File: src/rtl/insn_encoder.sv
// RV32I instruction encoder that writes encoded words into an instruction memory and can pad the rest of it with NOP.
// Optional immediate range checking is enabled by defining INSN_ENC_RANGE_CHECK_EN.
module insn_encoder #(
  parameter int unsigned ADDR_W = 9
) (
  input  logic              clk,
  input  logic              reset,
  input  logic              in_valid,
  output logic              in_ready,
  input  logic [2:0]        fmt,
  input  logic [6:0]        opcode,
  input  logic [4:0]        rd,
  input  logic [4:0]        rs1,
  input  logic [4:0]        rs2,
  input  logic [2:0]        funct3,
  input  logic [6:0]        funct7,
  input  logic [31:0]       imm,
  input  logic              fill_req,
  output logic              mem_we,
  output logic [ADDR_W-1:0] mem_addr,
  output logic [31:0]       mem_wdata,
  output logic              done,
  output logic              err
);

  localparam logic [2:0]        FMT_R    = 3'd0;
  localparam logic [2:0]        FMT_I    = 3'd1;
  localparam logic [2:0]        FMT_S    = 3'd2;
  localparam logic [2:0]        FMT_SB   = 3'd3;
  localparam logic [2:0]        FMT_U    = 3'd4;
  localparam logic [2:0]        FMT_UJ   = 3'd5;
  localparam logic [31:0]       NOP      = 32'h0000_0013;
  localparam logic [ADDR_W-1:0] ADDR_MAX = {ADDR_W{1'b1}};
  localparam logic [ADDR_W-1:0] ADDR_ONE = ADDR_W'(1);

  typedef enum logic [1:0] {
    IDLE,
    WRITE,
    FILL
  } state_t;

  state_t              state, state_nxt;
  logic [ADDR_W-1:0]   wptr, wptr_nxt;
  logic                mem_we_nxt;
  logic [ADDR_W-1:0]   mem_addr_nxt;
  logic [31:0]         mem_wdata_nxt;
  logic                done_nxt;
  logic                err_nxt;

  logic [31:0]         enc_word;
  logic                enc_illegal;
  logic                range_err;
  logic                enc_err;

  // Field placement per format; unused fields never reach the word
  always_comb begin
    enc_word    = '0;
    enc_illegal = 1'b0;
    case (fmt)
      FMT_R:   enc_word = {funct7, rs2, rs1, funct3, rd, opcode};
      FMT_I:   enc_word = {imm[11:0], rs1, funct3, rd, opcode};
      FMT_S:   enc_word = {imm[11:5], rs2, rs1, funct3, imm[4:0], opcode};
      FMT_SB:  enc_word = {imm[12], imm[10:5], rs2, rs1, funct3, imm[4:1], imm[11], opcode};
      FMT_U:   enc_word = {imm[31:12], rd, opcode};
      FMT_UJ:  enc_word = {imm[20], imm[10:1], imm[11], imm[19:12], rd, opcode};
      default: begin
        enc_word    = NOP;
        enc_illegal = 1'b1;
      end
    endcase
  end

`ifdef INSN_ENC_RANGE_CHECK_EN
  // Flag immediates that do not survive truncation into their field
  always_comb begin
    range_err = 1'b0;
    case (fmt)
      FMT_I, FMT_S: range_err = (imm[31:11] != {21{imm[11]}});
      FMT_SB:       range_err = (imm[31:12] != {20{imm[12]}}) | imm[0];
      FMT_U:        range_err = |imm[11:0];
      FMT_UJ:       range_err = (imm[31:20] != {12{imm[20]}}) | imm[0];
      default:      range_err = 1'b0;
    endcase
  end
`else
  assign range_err = 1'b0;
`endif

  assign enc_err  = enc_illegal | range_err;
  assign in_ready = (state == IDLE) && !fill_req && !reset;

  // State and output registers
  always_ff @(posedge clk or posedge reset) begin
    if (reset) begin
      state     <= IDLE;
      wptr      <= '0;
      mem_we    <= 1'b0;
      mem_addr  <= '0;
      mem_wdata <= '0;
      done      <= 1'b0;
      err       <= 1'b0;
    end else begin
      state     <= state_nxt;
      wptr      <= wptr_nxt;
      mem_we    <= mem_we_nxt;
      mem_addr  <= mem_addr_nxt;
      mem_wdata <= mem_wdata_nxt;
      done      <= done_nxt;
      err       <= err_nxt;
    end
  end

  // Next state; outputs are computed one cycle ahead so they are valid throughout WRITE/FILL
  always_comb begin
    state_nxt     = state;
    wptr_nxt      = wptr;
    mem_we_nxt    = 1'b0;
    mem_addr_nxt  = mem_addr;
    mem_wdata_nxt = mem_wdata;
    done_nxt      = 1'b0;
    err_nxt       = err;
    case (state)
      IDLE: begin
        if (fill_req) begin
          state_nxt     = FILL;
          mem_we_nxt    = 1'b1;
          mem_addr_nxt  = wptr;
          mem_wdata_nxt = NOP;
        end else if (in_valid) begin
          state_nxt     = WRITE;
          mem_we_nxt    = 1'b1;
          mem_addr_nxt  = wptr;
          mem_wdata_nxt = enc_word;
          err_nxt       = err | enc_err;
        end
      end
      WRITE: begin
        state_nxt = IDLE;
        wptr_nxt  = wptr + ADDR_ONE;
      end
      FILL: begin
        wptr_nxt = wptr + ADDR_ONE;
        if (wptr == ADDR_MAX) begin
          state_nxt = IDLE;
          done_nxt  = 1'b1;
        end else begin
          mem_we_nxt    = 1'b1;
          mem_addr_nxt  = wptr + ADDR_ONE;
          mem_wdata_nxt = NOP;
        end
      end
      default: state_nxt = IDLE;
    endcase
  end

endmodule
File: config.mk
export PLATFORM = asap7
export DESIGN_NAME = insn_encoder
export DESIGN_NICKNAME = d
export VERILOG_FILES = /design/src/rtl/insn_encoder.sv
export SDC_FILE = /design/constraint.sdc
export NUM_CORES = 1
export LEC_CHECK = 0
export BUFFER_PORTS_ARGS = -buffer_cell BUFx2_ASAP7_75t_R
export CORE_MARGIN = 0.75
export CORE_UTILIZATION = 40
export CORNER = TC
export CTS_BUF_LIST = BUFx8_ASAP7_75t_R BUFx16f_ASAP7_75t_R
export CTS_CLUSTER_DIAMETER = 50
export DETAILED_ROUTE_END_ITERATION = 10
export PLACE_DENSITY = 0.8
export SLEW_MARGIN = 10
export SYNTH_ARGS = -nofsm -noshare
export SYNTH_HDL_FRONTEND = slang
export SYNTH_SLANG_ARGS = --single-unit
File: constraint.sdc
# times in ps, capacitances in fF
create_clock -name clk -period 280 [get_ports clk]
set_input_delay 14 -clock clk [delete_from_list [all_inputs] [get_ports clk]]
set_output_delay 14 -clock clk [all_outputs]
set_load 1 [all_outputs]
==> impl_metrics.csv <==
group,metric,value,unit
hold_path,hp-start,"fill_req",
detailed_routing,wl_m3,511,um
worst_setup_path,start_kind,"flip-flop",
power,combinationalPowerShare,52.7,%
yosys,yosysTopAreaCell,"DFFASRHQNx1",
place,place.gp.congestion,0.579,
cts,tritoncts,"built",
yosys,seq_area_frac_synth,46.5,%
yosys,ys_async_sr_fraction,100,%
global_route,grt_usage,8.59,%
worst_setup_path,timing.critical_path.buf_inv,1,
timing,max_freq,3570,MHz
place,placed_cell_area,58.2,um^2
hold_path,min_delay_worst_endpoint,"state[1]",
timing,setup_violations,1,
yosys,yosys.area_share.simple,13.8,%
worst_setup_path,critPathCaptureType,"flip-flop",
yosys,avgSynthCellArea,0.140,um^2
worst_setup_path,path_class,"reg2reg",
timing,fin_crit,280,ps
cts,clkTransAtPathRegs,20,ps
die,die_h,12.1,um
power,p_int,612,uW
cts,htreeDepth,2,
global_route,grt_max_degree,56,
global_route,use_m2,18.7,%
yosys,yosysWarnings,1,
yosys,postSynthCellCount,320,
global_route,m4_usage,2.81,%
detailed_routing,drt_iter0_drc,62,
power,p_sw,335,uW
timing,relSlewSlack,44.2,%
power,power.share.sequential,30.4,%
yosys,ys_ff_latch,55,
outcome,outcome,"finished with violations",
yosys,synth_area_leaders,"DFFASRHQNx1 (47%), AO21x1 (8.8%), AO22x1 (5.3%)",
global_route,grt.busiest_layer,"M2",
final_layout,nNetsFinal,589,
timing,setup-tns-final,-0.107,ps
detailed_routing,dr_total_vias,3795,
timing,tightest_slew,178,ps
power,vdd_drop_max,5.74,mV
timing,final-hold-violation-count,0,
final_layout,fin_area,61.3,um^2
worst_setup_path,max_stage_delay,64,ps
worst_setup_path,reg2reg_depth,5,
power,p_leak,0.0455,uW
cts,clk_latency,49,ps
worst_setup_path,cp_cell_sequence,"OR3x1, OR5x1, AOI21x1, BUFx4, AO21x1",
timing,setup_ws,-0.107,ps
die,ios,116,
outcome,violations,"setup timing",
detailed_routing,route.detailed.drc,0,
yosys,yosysMostFrequentCell,"DFFASRHQNx1",
worst_setup_path,rr_endpoint,"mem_wdata[9]",
detailed_routing,wl,1030,um
final_layout,area_delta_synth_final,36.7,%
worst_setup_path,cp.arrival,312,ps
detailed_routing,routedWlPerCell,1.74,um
timing,clock-skew-final,3.14,ps
detailed_routing,drtAntennaViolNets,0,
hold_path,whs_path_depth,3,
detailed_routing,route.layer.m2.wl,344,um
yosys,synth-compound-area-share,26.4,%
place,io_buffers,115,
die,die_area,146,um^2
yosys,ys_types,27,
cts,cts_sinks,55,
yosys,ys_top_cells_by_count,"DFFASRHQNx1 (55), INVx1 (50), AO21x1 (45), AND2x2 (22), AND3x1 (21)",
worst_setup_path,path_delay_family,"simple AND/OR/NAND/NOR gates",
power,power_density,15500,nW/um^2
power,p_clk_share,16.9,%
global_route,grt_use_m3,17.6,%
worst_setup_path,cp_max_fo,17,
worst_setup_path,regToRegStartpoint,"wptr[1]",
global_route,grt.overflow.total,0,
worst_setup_path,worst_ep_required_time,312,ps
timing,fin_crit_sh,100,%
final_layout,antennaDiodeCount,0,
die,core_area,108,um^2
detailed_routing,dr.pass1.iters,3,
cts,cts_buffers,5,
yosys,synth_top_area_share,46.5,%
die,die_w,12.1,um
global_route,grt_pass1_vias,3744,
timing,slew_viol_final,0,
yosys,synth_comb_area_leader,"compound AO/OA/AOI/OAI gates",
yosys,synth_xor_area_share,4.65,%
die,rows,38,
timing,rsz0062_at_grt,"yes",
power,netSwitchingFraction,35.4,%
yosys,synth_area,44.8,um^2
yosys,ys.flop_type,"DFFASRHQNx1",
final_layout,drive_gt1_share,44.1,%
global_route,grt_pass1_wl,1670,um
cts,clk_path_buf_depth,2,
detailed_routing,via_per_inst,6.38,
worst_setup_path,r2r_slack,-0.1,ps
yosys,synth_fa_ha_area_share,0,%
cts,cts_root_buffer,"BUFx8",
place,dp_hpwl,798,um
flow_run,drv_cap,0,
die,initial_core_util,41.5,%
detailed_routing,dr_wl_m4,128,um
worst_setup_path,crit_path_top_delay_cell,"DFFASRHQNx1",
hold_path,hp-class,"in2reg",
-- flip-flops by register name, summed over array words and instances (netlist names) --
register / count
mem_wdata: 32
mem_we: 1
err: 1
mem_addr: 9
done: 1
wptr: 9
state: 2
-- logic make-up after synthesis --
| kind of cell | Yosys count |
|---|---|
| DFF | 55 |
| xor gates and xnor gates | 13 |
| AOI/OAI and AO/OA | 111 |
| buffers and inverters | 70 |
| other | 1 |
| and+or+nand+nor | 70 |
-- per-layer routing --
layer  up-vias  part of all wire, %
M6           0                    0
M3         291                   49
M1        1429                    -
M4          76                   12
M5           0                  4.8
M2        1999                   33
M7           -                    0
-- cell type report --
class / instances / area, um^2
Timing Repair Buffer: 156 / 12.1
Tap cell: 76 / 2.22
Multi-Input combinational cell: 194 / 20.2
Clock buffer: 7 / 1.22
Clock inverter: 1 / 0.0875
Inverter: 51 / 2.27
Fill cell: 562 / 46.7
Sequential cell: 55 / 20.8
Tie cell: 55 / 2.41
-- power groups by stage --
stage / logic, uW / registers [uW] / clock network, uW
finish: 499 / 288 / 160
global route: 522 / 291 / 168
CTS: 487 / 288 / 161
detailed placement: 465 / 293 / 0
global placement: 459 / 292 / 0
floorplan: 336 / 297 / 0
-- tightest hold or removal path, stage by stage --
cell and delay (ps):
BUFx2 18, AND3x1 17, AO21x1 18
-- worst max path at each step --
stage                 start  depth (start not counted)            end
finish              wptr[1]                          5   mem_wdata[9]
detailed placement  wptr[5]                          6   mem_wdata[4]
CTS                 wptr[2]                          7  mem_wdata[10]
global route        wptr[1]                          6   mem_wdata[1]
floorplan           wptr[0]                          8    mem_addr[8]
global placement    wptr[3]                          6   mem_wdata[1]
-- timing repair --
action,in CTS,in global routing
hold buffers,12,0
endpoints found under the setup margin,15,33
setup buffers,3,4
resized for setup,1,1
cloned,1,1
pin swaps,2,3
endpoints found under the hold margin,11,0
-- metrics by stage --
step,total power [uW],util [%],hold WS [ps],cells,worst slack (ps)
2_1_floorplan,633,-,19.5,374,-31.3
3_3_place_gp,752,53.9,41.2,566,4.56
3_5_place_dp,758,53.9,41.5,566,-1.55
4_1_cts,937,56.3,2.37,590,3.94
5_1_grt,981,56.7,3.52,595,-5.52
6_report,947,56.7,2.67,595,-0.107
-- layout by cell type (no fill, tap or decap) --
cell type    count
BUFx6f           3
NOR2x1           3
OAI21x1          3
TIEHIx1         55
XOR2x2          11
BUFx10           1
OR2x2            3
INVx4            1
XNOR2x2          2
OA211x2          7
DFFASRHQNx1     55
OR4x1            1
BUFx4            1
AND3x1          21
AO32x1           7
OR3x1           14
INVx3            1
OA21x2          17
AOI21x1          8
AO22x1          18
AND2x2          22
BUFx3           23
NAND2x1          2
INVx2            1
INVx1           49
BUFx8            7
AND4x1           2
NAND2x2          1
OAI22x1          6
AO21x1          45
OR5x1            1
BUFx2          128
Note: power is estimated with default switching activity, not from simulation.
